===== src/rtl/i2c_slave_ctrl.sv =====
// I2C slave control FSM: address match, direction,
// ACK/NACK generation and master ACK handling on reads.
module i2c_slave_ctrl #(
  parameter logic [6:0] SLAVE_ADDR = 7'b1111000
) (
  input  logic       clk,
  input  logic       n_rst,
  input  logic       start_found,
  input  logic       stop_found,
  input  logic       rising_edge_found,
  input  logic       falling_edge_found,
  input  logic       sda_in,
  input  logic [7:0] rx_data,
  input  logic       rx_fifo_full,
  output logic       rx_enable,
  output logic       tx_enable,
  output logic       load_data,
  output logic       data_received,
  output logic [1:0] sda_mode
);

  typedef enum logic [3:0] {
    IDLE,
    RX_ADDR,
    ADDR_WAIT,
    ADDR_CHECK,
    IGNORE,
    ACK_HOLD_OFF,
    ADDR_ACK,
    RX_DATA,
    D_WAIT,
    D_CHECK,
    DACK_HOLD_OFF,
    DATA_ACK,
    LOAD,
    TX_BYTE,
    MACK,
    MACK_WAIT
  } state_t;

  state_t     state;
  state_t     state_n;
  logic [2:0] bit_cnt;
  logic [2:0] cnt_n;
  logic       dir;
  logic       dir_n;
  logic       nack;
  logic       nack_n;
  logic       last_bit;

  assign last_bit = (bit_cnt == 3'd7);

  // state, bit counter, direction and nack registers
  always_ff @(posedge clk) begin
    if (!n_rst) begin
      state   <= IDLE;
      bit_cnt <= 3'd0;
      dir     <= 1'b0;
      nack    <= 1'b0;
    end else begin
      state   <= state_n;
      bit_cnt <= cnt_n;
      dir     <= dir_n;
      nack    <= nack_n;
    end
  end

  // next-state: stop beats start beats per-state moves
  always_comb begin
    state_n = state;
    cnt_n   = bit_cnt;
    dir_n   = dir;
    nack_n  = nack;
    if (stop_found) begin
      state_n = IDLE;
    end else if (start_found) begin
      state_n = RX_ADDR;
      cnt_n   = 3'd0;
    end else begin
      unique case (state)
        RX_ADDR: begin
          if (rising_edge_found) begin
            cnt_n = bit_cnt + 3'd1;
            if (last_bit) state_n = ADDR_WAIT;
          end
        end
        ADDR_WAIT: state_n = ADDR_CHECK;
        ADDR_CHECK: begin
          if (rx_data[7:1] == SLAVE_ADDR) begin
            dir_n   = rx_data[0];
            state_n = ACK_HOLD_OFF;
          end else begin
            state_n = IGNORE;
          end
        end
        ACK_HOLD_OFF: begin
          if (falling_edge_found) state_n = ADDR_ACK;
        end
        ADDR_ACK: begin
          if (falling_edge_found) begin
            if (dir) begin
              state_n = LOAD;
            end else begin
              state_n = RX_DATA;
              cnt_n   = 3'd0;
            end
          end
        end
        RX_DATA: begin
          if (rising_edge_found) begin
            cnt_n = bit_cnt + 3'd1;
            if (last_bit) state_n = D_WAIT;
          end
        end
        D_WAIT: state_n = D_CHECK;
        D_CHECK: begin
          nack_n  = rx_fifo_full;
          state_n = DACK_HOLD_OFF;
        end
        DACK_HOLD_OFF: begin
          if (falling_edge_found) state_n = DATA_ACK;
        end
        DATA_ACK: begin
          if (falling_edge_found) begin
            state_n = RX_DATA;
            cnt_n   = 3'd0;
          end
        end
        LOAD: begin
          cnt_n   = 3'd0;
          state_n = TX_BYTE;
        end
        TX_BYTE: begin
          if (falling_edge_found) begin
            cnt_n = bit_cnt + 3'd1;
            if (last_bit) state_n = MACK;
          end
        end
        MACK: begin
          if (rising_edge_found) begin
            state_n = sda_in ? IGNORE : MACK_WAIT;
          end
        end
        MACK_WAIT: begin
          if (falling_edge_found) state_n = LOAD;
        end
        default: state_n = state;
      endcase
    end
  end

  // Moore output decode of the registered state
  always_comb begin
    rx_enable     = 1'b0;
    tx_enable     = 1'b0;
    load_data     = 1'b0;
    data_received = 1'b0;
    sda_mode      = 2'b00;
    unique case (state)
      RX_ADDR,
      ADDR_WAIT,
      RX_DATA,
      D_WAIT:   rx_enable = 1'b1;
      ADDR_ACK: sda_mode = 2'b01;
      D_CHECK:  data_received = !rx_fifo_full;
      DATA_ACK: sda_mode = nack ? 2'b10 : 2'b01;
      LOAD:     load_data = 1'b1;
      TX_BYTE: begin
        tx_enable = 1'b1;
        sda_mode  = 2'b11;
      end
      default: ;
    endcase
  end

endmodule


===== config.mk =====
export PLATFORM = asap7
export DESIGN_NAME = i2c_slave_ctrl
export DESIGN_NICKNAME = d
export VERILOG_FILES = /design/src/rtl/i2c_slave_ctrl.sv
export SDC_FILE = /design/constraint.sdc
export NUM_CORES = 1
export LEC_CHECK = 0
export BUFFER_PORTS_ARGS = -buffer_cell BUFx3_ASAP7_75t_R
export CORE_ASPECT_RATIO = 0.75
export CORE_MARGIN = 3
export CORE_UTILIZATION = 60
export CORNER = BC
export CTS_CLUSTER_DIAMETER = 20
export DETAILED_ROUTE_END_ITERATION = 7
export GPL_ROUTABILITY_DRIVEN = 0
export PLACE_DENSITY = 0.92
export SETUP_SLACK_MARGIN = 2.0
export SYNTH_ARGS = -nofsm -noshare
export SYNTH_HDL_FRONTEND = slang
export SYNTH_SLANG_ARGS = --single-unit

===== constraint.sdc =====
# times in ps, capacitances in fF
create_clock -name clk -period 449 [get_ports clk]
set_input_delay 67.35 -clock clk [delete_from_list [all_inputs] [get_ports clk]]
set_output_delay 67.35 -clock clk [all_outputs]
set_load 0.5 [all_outputs]

* Word-level counts from Yosys, hierarchy flattened
Index checks and enable logic that the tools add are counted.
Cells by class: add/subtract/negate cells 1, equal/unequal tests 42, muxes and demuxes 30, bitwise operators 3, reductions and logical operators 13
Operator list (count):
- two-way mux 4 bit | 14
- one-hot mux 4 bit (14 select lines) | 1
- inequality test 3 bit (second input constant) | 13
- == test 4 bit (second input constant) | 8
- AND reduction 13 bit | 2
- inequality test 2 bit (second input constant) | 12
- two-way mux 3 bit | 6
- one-hot mux 3 bit (5 select lines) | 1
- nonzero test 15 bit | 1
- nonzero test 14 bit | 1
- == test 4 x 3 -> 1 bit (second input constant) | 3
- == test 4 x 2 -> 1 bit (second input constant) | 2
- == test 7 bit (second input constant) | 1
- AND reduction 7 bit | 1
- two-way mux 1 bit | 6
- one-hot mux 2 bit (3 select lines) | 1
- nonzero test 6 bit | 1
- == test 4 x 1 -> 1 bit (second input constant) | 1
- AND reduction 4 bit | 1
- OR reduction 2 bit | 2
- OR reduction 4 bit | 1
- adder 3 x 1 -> 3 bit (second input constant) | 1
- == test 3 bit (second input constant) | 1
- inequality test 3 x 1 -> 1 bit (second input constant) | 1
- 5 further kinds | 7
Storage, ports and cells: register bits 9, input bits 16, output and inout bits 6

* Logic depth before layout (Yosys ltp)
Gate-level depths: netlist (run 1).
depth in word-level cells 5, gate-level depth with buffers 8, mapped depth without buffers 6

* Least setup slack after synthesis (run 1)
No wires, ideal clock.
kind input to register, start point input start_found, end point register bit_cnt[1], arrival 184.1 ps, data required time 434.0 ps, slack 249.9 ps, stages on the path 6, path buffers 1, cells stage by stage BUFx6f OR2x4 OA221x2 OA211x2 AOI21x1 OA21x2
On the way: longest elaborated chain between the ends 2, elaborated cells on any way between the ends 8
Ends and longest elaborated chain:
- start: declaration | line 8 | input logic start_found,
- inequality test 3 bit (no line) (tied with other cells)
- AND reduction 7 bit (no line)
- end signal: assignment | line 62 | bit_cnt <= cnt_n;
- end: declaration | line 43 | logic [2:0] bit_cnt;
Several ways; a longest one is shown, not always the timed one. A chain may end at the register's enable or synchronous reset.

* Final worst setup path (run 1)
start point register state[1], end point output sda_mode[0]
On the way: longest elaborated chain between the ends 2, elaborated cells on any way between the ends 4
Ends and longest elaborated chain:
- start: declaration | line 41 | state_t state;
- start signal: assignment | line 61 | state <= state_n;
- == test 4 bit / == test 4 x 3 -> 1 bit (equally long branches) | line 159 | unique case (state)
- one-hot mux 2 bit (3 select lines) (*) | line 159
- end: declaration | line 19 | output logic [1:0] sda_mode
Every way passes the cells marked *; elsewhere a longest branch is shown, timed or not.

==> results by group, run 1 <==
Layout
  – Ratio of cells with drive above 1 in the final layout: 43.1%
  – Nets: 161
  – Register area: ~2.6 sq um
  – Finished Cell Area: 16.5 sq um
  – Multi-input gate area: 10.1 sq um
  – Synth-to-Final Area Change: 9.48%
  – Commonest non-fill, non-tap cell in the layout: BUFx3
  – # diodes: 0
  – Most frequent cells in the layout: BUFx3, INVx1, NAND2x1
  – # fillers: 117

Synthesis
  – Ys Warns: 1
  – XOR/XNOR Fraction of Synth Area: 2.22%
  – Mapped Area: 15.1 sq um
  – Synth Net Count: 145
  – Cells after Synth: 129
  – Top post-synthesis cells by area: DFFHQNx1, NAND2x1, OA21x2
  – Adder-cell area share of the yosys netlist: 0.870%
  – Yosys top cell area share: 17.4%
  – Simple-Gate Fraction of Synth Area: 33.3%
  – Compound-gate portion of the synthesized area: between 30% and 40%
  – Largest family of logic cells by synthesized area: simple AND/OR/NAND/NOR gates
  – Synth area leader: DFFHQNx1
  – Library cells used by synthesis: 40
  – Avg Cell Area, Syn: 0.117 sq um
  – Register area share after synthesis: ~17%
  – #FFs+latches synth: 9

Clocking
  – Clk sinks: 9
  – Worst-path clk slew: 14 ps
  – Clk buf depth: 2
  – H-Tree Level Count: 1
  – CTS resizes: 0
  – Setup bufs post-CTS: 0
  – TritonCTS clock tree: built
  – CTS Hold Bufs: 0
  – Skew-Pair Late Insertion Delay: 29 ps
  – Num CTS Buffers: 3
  – Root buffer cell: BUFx2

Timing
  – Crit share post-route: 69.1%
  – Period minus WS final: slightly above 300 ps
  – Fin worst setup slack: roughly 140 ps
  – Fin Setup TNS: 0 ps
  – Setup Skew: roughly 1.4 ps
  – Fin. max-slew vios: 0
  – Fmax: 3220 MHz
  – Final Hold Fails: 0
  – Slew @ Worst Pin: ~130 ps
  – RSZ-0062 raised after global routing: no
  – Final setup fails: 0
  – Smallest hold slack: 52.6 ps
  – Relative slew slack: approximately three fifths

Global route
  – First-pass GRT wire length: a little over 500 um
  – Largest net degree at the start of global routing: 21
  – Remaining global-route overflow: 0
  – Vias in the first global route: 1084
  – Total global-route track usage: 3.28%

Detailed routing
  – Total iterations of the first detailed-routing run: 3
  – Post-Route WL: between 300 and 400 um
  – Post-DRT Antenna Nets: 0
  – DR WL M4: 60 um
  – DR vias: around 1200
  – DR iter-0 viols: 22
  – M2 WL: 111 um
  – Vias per cell: 6.91
  – M3 WL post-DR: around 130 um
  – # DRC: 0
  – DR WL/cell: roughly 1.9 um

Floorplanning
  – Row count: 15
  – Ports: 22
  – Starting density of the core: 65.0%
  – Chip Width: about 12 um
  – Chip height: 10.3 um
  – Core Box Area: 23.2 sq um
  – Die ar.: around 120 sq um

Critical path
  – Crit path kind: reg2out
  – CP Launch Type: flip-flop
  – Critical R2R Capture: state[3]
  – Critical Path Stages: 5
  – Critical Path End Type: output port
  – Crit path buf inv count: 3
  – Worst R2R Path Depth: 6
  – Worst Path Arrival: 243 ps
  – RR Startpoint: state[1]
  – Worst endpoint required time: 382 ps
  – Crit-path max cell delay: 90 ps
  – CP max FO: 20
  – Crit path cell chain: INVx1 -> OR4x2 -> INVx1 -> AO221x1 -> BUFx3
  – Critical path's most frequent cell: INVx1
  – Cell family with most CP delay: flip-flops
  – Max stage delay cell, worst path: DFFHQNx1
  – Worst R2R Setup Slack: 187 ps

Hold path
  – WHS Endpoint: bit_cnt[1]
  – Hold Path Class: in2reg
  – WHS Path Cells: 2
  – Min-delay src: n_rst

Pwr
  – Worst vdd ir: 2920 uV
  – PwrDens: between 4000 and 5000 nW/um^2
  – LEAKAGE: 11.1 nW

Status
  – Status: completed

Run
  – MaxCap Viol Count: 0

Placed design
  – Hpwl dp: 272 um
  – DP Area: ~16 sq um
  – Worst slack, placed: 176 ps
  – PortBufs: 21
==> kinds of logic after synthesis <==
logic type	Yosys count
and+or+nand+nor	52
AOI/OAI and AO/OA	39
buffers and inverters	26
DFF	9
adders and majority gates	1
xor gates and xnor gates	2
==> through the flow <==
stage           power, W  instances  utilization (%)
3_5_place_dp   0.0000503        170             69.9
6_report       0.0000722        174             71.2
4_1_cts        0.0000721        174             71.2
3_3_place_gp   0.0000500        170             69.9
5_1_grt        0.0000740        174             71.2
2_1_floorplan  0.0000464        129                -
==> synth_stat cells (all sizes together) <==
cell type and count:
AOI211 1, OA211 6, AOI21 4, AND5 1, AND4 6, NAND2 10, NOR3 1, OR3 4
OA33 1, AO221 4, OR2 4, INV 16, BUF 10, OA221 1, MAJ 1, AND2 5
XOR2 2, OAI21 4, OA21 8, NOR2 9, AO32 3, AO21 6, AND3 9, OAI22 1
DFFHQN 9, OR4 3
==> report_power, final <==
group          leakage, nW  switching, W  internal, W
Clock                0.174     0.0000111    0.0000118
Combinational         9.45    0.00000764   0.00000920
Sequential            1.48    0.00000164    0.0000309
==> per-layer routing <==
metal  GRT usage (%)  part of all wire, %
M2              6.72                   34
M3              4.83                   40
M4              2.85                   18
M5              2.05                  7.3
M6                 0                    0
M7                 0                    0
==> sequential cells by signal, indices dropped and copies added (netlist names) <==
signal   count
bit_cnt      3
dir          1
nack         1
state        4
==> final cells by class <==
class / count / area share, %
Inverter: 16 / 4.68
Clock buffer: 4 / 1.77
Multi-Input combinational cell: 94 / 61.2
Tap cell: 30 / 5.30
Timing Repair Buffer: 21 / 11.1
Sequential cell: 9 / 15.9
==> how the worst max path moves through the flow <==
stage	from	to	slack, ps
finish	state[1]	sda_mode[0]	139
global route	state[1]	sda_mode[0]	133
CTS	state[1]	sda_mode[0]	143
detailed placement	state[1]	sda_mode[0]	176
global placement	state[1]	sda_mode[0]	180
floorplan	start_found	bit_cnt[1]	250
==> worst register-to-register path: stages, from the launching register on <==
cell      delay (ps)
DFFHQNx1          90
INVx1             42
OA33x2            38
AO32x1            24
OR2x2             26
AO221x1           26
AND3x2            14
Note: power is estimated with default switching activity, not from simulation.
==> run 2: changes to the inputs <==
--- a/config.mk
+++ b/config.mk
@@ -8,12 +8,12 @@
 export BUFFER_PORTS_ARGS = -buffer_cell BUFx3_ASAP7_75t_R
 export CORE_ASPECT_RATIO = 0.75
 export CORE_MARGIN = 3
-export CORE_UTILIZATION = 60
+export CORE_UTILIZATION = 50
 export CORNER = BC
 export CTS_CLUSTER_DIAMETER = 20
 export DETAILED_ROUTE_END_ITERATION = 7
 export GPL_ROUTABILITY_DRIVEN = 0
-export PLACE_DENSITY = 0.92
+export PLACE_DENSITY = 0.83
 export SETUP_SLACK_MARGIN = 2.0
 export SYNTH_ARGS = -nofsm -noshare
 export SYNTH_HDL_FRONTEND = slang
==> constraint.sdc (replaced) <==
# times in ps, capacitances in fF
create_clock -name clk -period 280 [get_ports clk]
set_input_delay 42 -clock clk [delete_from_list [all_inputs] [get_ports clk]]
set_output_delay 42 -clock clk [all_outputs]
set_load 0.5 [all_outputs]
==> run 2 against run 1 <==
Effect of this change: via count increased by 3.4%; cell count increased by 3.4%; utilization decreased by 8.7 points; global-route usage increased by 0.062 points; cell area increased by 2.5%; largest power group unchanged; combinational power increased by 70%; worst hold slack got worse by 25 ps; first-iteration DRC count increased by 86%; critical path depth unchanged; count of clock-buffer cells in the layout unchanged; sequential cell count unchanged; wire length increased by 8.8%.
==> results by group, run 2 (same netlist as run 1, synthesis figures left out) <==
Detailed routing
  – Total iterations of the first detailed-routing run: 4
  – # DRC: 0
  – Post-DRT Antenna Nets: 0
  – Post-Route WL: between 300 and 400 um
  – DR vias: between 1000 and 1500
  – Vias per cell: 6.91
  – DR WL/cell: 1.98 um
  – DR iter-0 viols: 41

Global route
  – Remaining global-route overflow: 0
  – Total global-route track usage: 3.34%
  – Vias in the first global route: 1162
  – Largest net degree at the start of global routing: 17
  – First-pass GRT wire length: 558 um

Hold path
  – Min-delay src: n_rst
  – Hold Path Class: in2reg

Clocking
  – Clk sinks: 9
  – Clk buf depth: 2
  – H-Tree Level Count: 1
  – Worst-path clk slew: 13 ps
  – Setup bufs post-CTS: 0
  – CTS resizes: 0
  – Skew-Pair Late Insertion Delay: 29 ps
  – CTS Hold Bufs: 0
  – TritonCTS clock tree: built
  – Root buffer cell: BUFx2
  – Num CTS Buffers: 3

Critical path
  – Max stage delay cell, worst path: DFFHQNx1
  – CP Launch Type: flip-flop
  – Worst R2R Setup Slack: about 55 ps
  – Critical R2R Capture: state[0]
  – Critical path endpoint: sda_mode[0]
  – Critical path startpoint: state[0]
  – Worst Path Arrival: 192 ps
  – Worst R2R Path Depth: 7
  – Crit-path max cell delay: 54 ps
  – Worst endpoint required time: between 200 and 250 ps
  – CP max FO: 11
  – Crit path kind: reg2out
  – Critical Path Stages: 5
  – RR Startpoint: state[3]
  – Cell family with most CP delay: flip-flops
  – Crit path buf inv count: 3
  – Critical path's most frequent cell: BUFx3
  – Crit path cell chain: BUFx3 -> OR4x2 -> INVx1 -> AO221x1 -> BUFx3
  – Critical Path End Type: output port

Layout
  – Max reg flops: 4
  – # diodes: 0
  – Register area: 2.62 sq um
  – Most frequent cells in the layout: BUFx3, INVx1, NAND2x1
  – Ratio of cells with drive above 1 in the final layout: ~45%
  – Commonest non-fill, non-tap cell in the layout: BUFx3
  – Synth-to-Final Area Change: 12.2%
  – Nets: 165
  – Multi-input gate area: 10.1 sq um
  – Biggest regs: state: 4 flops, bit_cnt: 3 flops
  – # fillers: about 150
  – Biggest register: state

Pwr
  – LEAKAGE: 11.7 nW
  – PwrDens: a little under 7000 nW/um^2
  – Worst vdd ir: approximately 1800 uV

Floorplanning
  – Chip Width: 12.3 um
  – Core Box Area: 27.1 sq um
  – Die ar.: 133 sq um
  – Row count: 16
  – Ports: 22
  – Starting density of the core: 55.7%
  – Chip height: 10.8 um

Timing
  – Final setup fails: 0
  – Crit share post-route: 83.6%
  – Slew @ Worst Pin: 62.1 ps
  – Setup Skew: 1.25 ps
  – Fin worst setup slack: 46.0 ps
  – Fin Setup TNS: 0 ps
  – Relative slew slack: 80.6%
  – Fmax: 4270 MHz
  – Period minus WS final: 234 ps
  – RSZ-0062 raised after global routing: no
  – Final Hold Fails: 0
  – Fin. max-slew vios: 0

Placed design
  – PortBufs: 21
  – Worst slack, placed: 55.5 ps
  – Hpwl dp: 294 um

Run
  – MaxCap Viol Count: 0

Status
  – Status: completed
[run 2: how the worst min path moves through the flow]
stage                            end  slack [ps]  cells past startpoint
after floorplan           bit_cnt[1]          42                      1
after global placement    bit_cnt[2]          53                      2
after detailed placement  bit_cnt[2]          53                      2
after CTS                 bit_cnt[2]          27                      2
after global routing      bit_cnt[2]          26                      2
final                     bit_cnt[1]          27                      2
[run 2: where the power goes]
group | total (W) | internal [W] | leakage [nW] | switching (W)
logic | 0.0000287 | 0.0000150 | 10.0 | 0.0000137
registers | 0.0000509 | 0.0000495 | 1.48 | 0.00000140
clock network | 0.0000369 | 0.0000189 | 0.174 | 0.0000181
total | 0.000117 | 0.0000834 | 11.7 | 0.0000332
[run 2: stage by stage]
| step | instances | hold slack (ps) | total power [W] | utilization [%] | instance area (sq um) |
|---|---|---|---|---|---|
| 2_1_floorplan | 129 | 42.2 | 0.0000743 | - | 15.1 |
| 3_3_place_gp | 176 | 52.8 | 0.0000806 | 61.4 | 16.6 |
| 3_5_place_dp | 176 | 52.8 | 0.0000811 | 61.4 | 16.6 |
| 4_1_cts | 180 | 26.7 | 0.000117 | 62.5 | 16.9 |
| 5_1_grt | 180 | 26.1 | 0.000120 | 62.5 | 16.9 |
| 6_report | 180 | 27.2 | 0.000117 | 62.5 | 16.9 |
[run 2: routing by layer]
metal  wire length, um  up-vias  GRT usage (%)
M7                   0        -              0
M6                   0        0              0
M5                  14        0           1.63
M4                  81        8           3.35
M3                 152       89           5.62
M2                 109      649           6.03
M1                   -      498              -
[run 2: cell type report]
cell class,count,area share (%)
Clock buffer,4,1.72
Inverter,16,4.57
Multi-Input combinational cell,94,59.7
Sequential cell,9,15.5
Tap cell,32,5.52
Timing Repair Buffer,25,12.9
[run 2: worst register-to-register path, stage delays in order (launching register included)]
cell      delay, ps
DFFHQNx1         62
BUFx3            32
INVx5            11
OA33x2           28
AO32x1           24
OR2x2            26
AO221x1          28
OAI21x1           7
==> run 3: changes to the inputs <==
--- a/config.mk
+++ b/config.mk
@@ -8,12 +8,12 @@
 export BUFFER_PORTS_ARGS = -buffer_cell BUFx3_ASAP7_75t_R
 export CORE_ASPECT_RATIO = 0.75
 export CORE_MARGIN = 3
-export CORE_UTILIZATION = 50
+export CORE_UTILIZATION = 56
 export CORNER = BC
 export CTS_CLUSTER_DIAMETER = 20
 export DETAILED_ROUTE_END_ITERATION = 7
 export GPL_ROUTABILITY_DRIVEN = 0
-export PLACE_DENSITY = 0.83
+export PLACE_DENSITY = 0.87
 export SETUP_SLACK_MARGIN = 2.0
 export SYNTH_ARGS = -nofsm -noshare
 export SYNTH_HDL_FRONTEND = slang
==> constraint.sdc (replaced) <==
# times in ps, capacitances in fF
create_clock -name clk -period 220 [get_ports clk]
set_input_delay 33 -clock clk [delete_from_list [all_inputs] [get_ports clk]]
set_output_delay 33 -clock clk [all_outputs]
set_load 0.5 [all_outputs]
==> run 3 against run 2 <==
Effect of this change: register-to-register slack worse by 37 ps; cell area grew 5.9%; first-iteration DRC count increased by 24%; critical path depth grew 1.
==> results by group, run 3 (same netlist as run 1, synthesis figures left out) <==
Status
  – Status: completed

Critical path
  – Critical path startpoint: state[0]
  – Worst endpoint required time: approximately 190 ps
  – Critical Path End Type: output port
  – Worst R2R Path Depth: 8
  – Worst Path Arrival: 175 ps
  – CP Launch Type: flip-flop
  – Max stage delay cell, worst path: DFFHQNx2
  – RR Startpoint: state[3]
  – Worst R2R Setup Slack: about 18 ps
  – Crit path kind: reg2out
  – Crit path cell chain: BUFx6f -> AND2x2 -> AND2x2 -> AO21x1 -> AO32x1 -> BUFx3
  – Critical R2R Capture: bit_cnt[1]
  – Critical path's most frequent cell: AND2x2
  – CP max FO: 5
  – Crit-path max cell delay: between 40 and 50 ps

Clocking
  – Skew-Pair Late Insertion Delay: 29 ps
  – Root buffer cell: BUFx2
  – Num CTS Buffers: 3
  – TritonCTS clock tree: built
  – CTS Hold Bufs: 0
  – Worst-path clk slew: roughly 14 ps
  – H-Tree Level Count: 1
  – Clk sinks: 9
  – Clk buf depth: 2

Global route
  – Largest net degree at the start of global routing: 19
  – Remaining global-route overflow: 0
  – Vias in the first global route: 1181
  – First-pass GRT wire length: about 560 um
  – Total global-route track usage: 3.39%

Floorplanning
  – Core Box Area: ~24 sq um
  – Die ar.: 126 sq um
  – Chip height: between 10 and 15 um
  – Row count: 15
  – Starting density of the core: 62.7%
  – Chip Width: 12.0 um
  – Ports: 22

Timing
  – Fin. max-slew vios: 0
  – Relative slew slack: about nine tenths
  – Crit share post-route: 94.7%
  – Fin worst setup slack: 11.6 ps
  – Fmax: 4800 MHz
  – Slew @ Worst Pin: 37.1 ps
  – Final setup fails: 0
  – Period minus WS final: 208 ps
  – Setup Skew: 1.24 ps
  – Final Hold Fails: 0
  – Fin Setup TNS: 0 ps
  – RSZ-0062 raised after global routing: no

Pwr
  – PwrDens: 8400 nW/um^2
  – Clock Power Share: between 30% and 40%
  – Worst vdd ir: 2130 uV
  – Psw: 0.0000428 W
  – Sw Share: 28.4%
  – Sequential share of power: 42.5%
  – LEAKAGE: 13.7 nW
  – P_int: 0.000108 W
  – Comb pwr share: a little over a quarter
  – Overall power: 0.000151 W

Layout
  – # diodes: 0
  – Most frequent cells in the layout: BUFx3, INVx1, NAND2x1
  – Register area: 2.64 sq um
  – Synth-to-Final Area Change: 18.9%
  – Biggest register: state
  – Biggest regs: state: 4 flops, bit_cnt: 3 flops
  – # fillers: 129
  – Multi-input gate area: approximately 10 sq um
  – Commonest non-fill, non-tap cell in the layout: BUFx3
  – Max reg flops: 4
  – Nets: 175
  – Ratio of cells with drive above 1 in the final layout: 48.7%

Hold path
  – Min-delay src: n_rst
  – Hold Path Class: in2reg
  – WHS Path Cells: 2
  – WHS Endpoint: bit_cnt[1]

Detailed routing
  – DR iter-0 viols: 51
  – Vias per cell: 7.09
  – DR vias: 1332
  – Post-Route WL: approximately 370 um
  – Post-DRT Antenna Nets: 0
  – Total iterations of the first detailed-routing run: 4
  – DR WL/cell: 1.98 um
  – # DRC: 0

Placed design
  – PortBufs: 21
  – Hpwl dp: 287 um
  – Worst slack, placed: 10.9 ps

Run
  – MaxCap Viol Count: 0
## run 3: cell types whose count changed in the layout (fill, tap and decap cells not counted), sizes merged
cell and delta:
BUF +10
## run 3: metrics by stage
step	utilization (%)	instance area, sq um	hold WS, ps	instances
finish	74.5	17.9	18.5	188
global route	74.5	17.9	17.5	188
CTS	71.9	17.3	18.4	181
detailed placement	70.1	16.9	50.7	176
global placement	70.1	16.9	50.6	176
floorplan	-	15.1	33.2	129
## run 3: worst max path at each step
stage / endpoint / cells past startpoint
3_3_place_gp: bit_cnt[1] / 6
6_report: rx_enable / 6
4_1_cts: rx_enable / 6
5_1_grt: sda_mode[0] / 5
3_5_place_dp: bit_cnt[1] / 6
2_1_floorplan: bit_cnt[1] / 7
## run 3: cell type report
cell class              count  share of cell area (%)
repair buffers             35                    18.1
multi-input cells          94                    56.4
inverters                  16                    4.31
clock buffers               4                    1.63
well taps                  30                    4.88
flip-flops and latches      9                    14.7
## run 3: critical path: cells and delay by family, from the launching register on
kind	cells	cell delay, ps
DFF	1	45
AOI/OAI and AO/OA	2	36
and+or+nand+nor	2	33
buffers and inverters	2	30
## run 3: what timing repair did
action,CTS,global route
resized for setup,1,0
setup endpoints to repair,1,1
gates cloned,0,0
setup buffers,1,7
## run 3: metal layers
layer  vias up  global-route usage, %  part of all wire (%)  wire length (um)
M7           -                      0                     0                 0
M6           0                      0                     0                 0
M5           0                   1.70                   6.2                23
M4          21                   2.75                    17                62
M3         100                   6.11                    47               173
M2         692                   6.15                    30               113
M1         519                      -                     -                 -
## run 3: power by group through the flow
stage	Clock, W	Combinational, W	Sequential, W
after floorplan	0	0.0000288	0.0000658
after global placement	0	0.0000365	0.0000663
after detailed placement	0	0.0000371	0.0000664
after CTS	0.0000473	0.0000385	0.0000640
after global routing	0.0000500	0.0000409	0.0000640
final	0.0000469	0.0000396	0.0000640
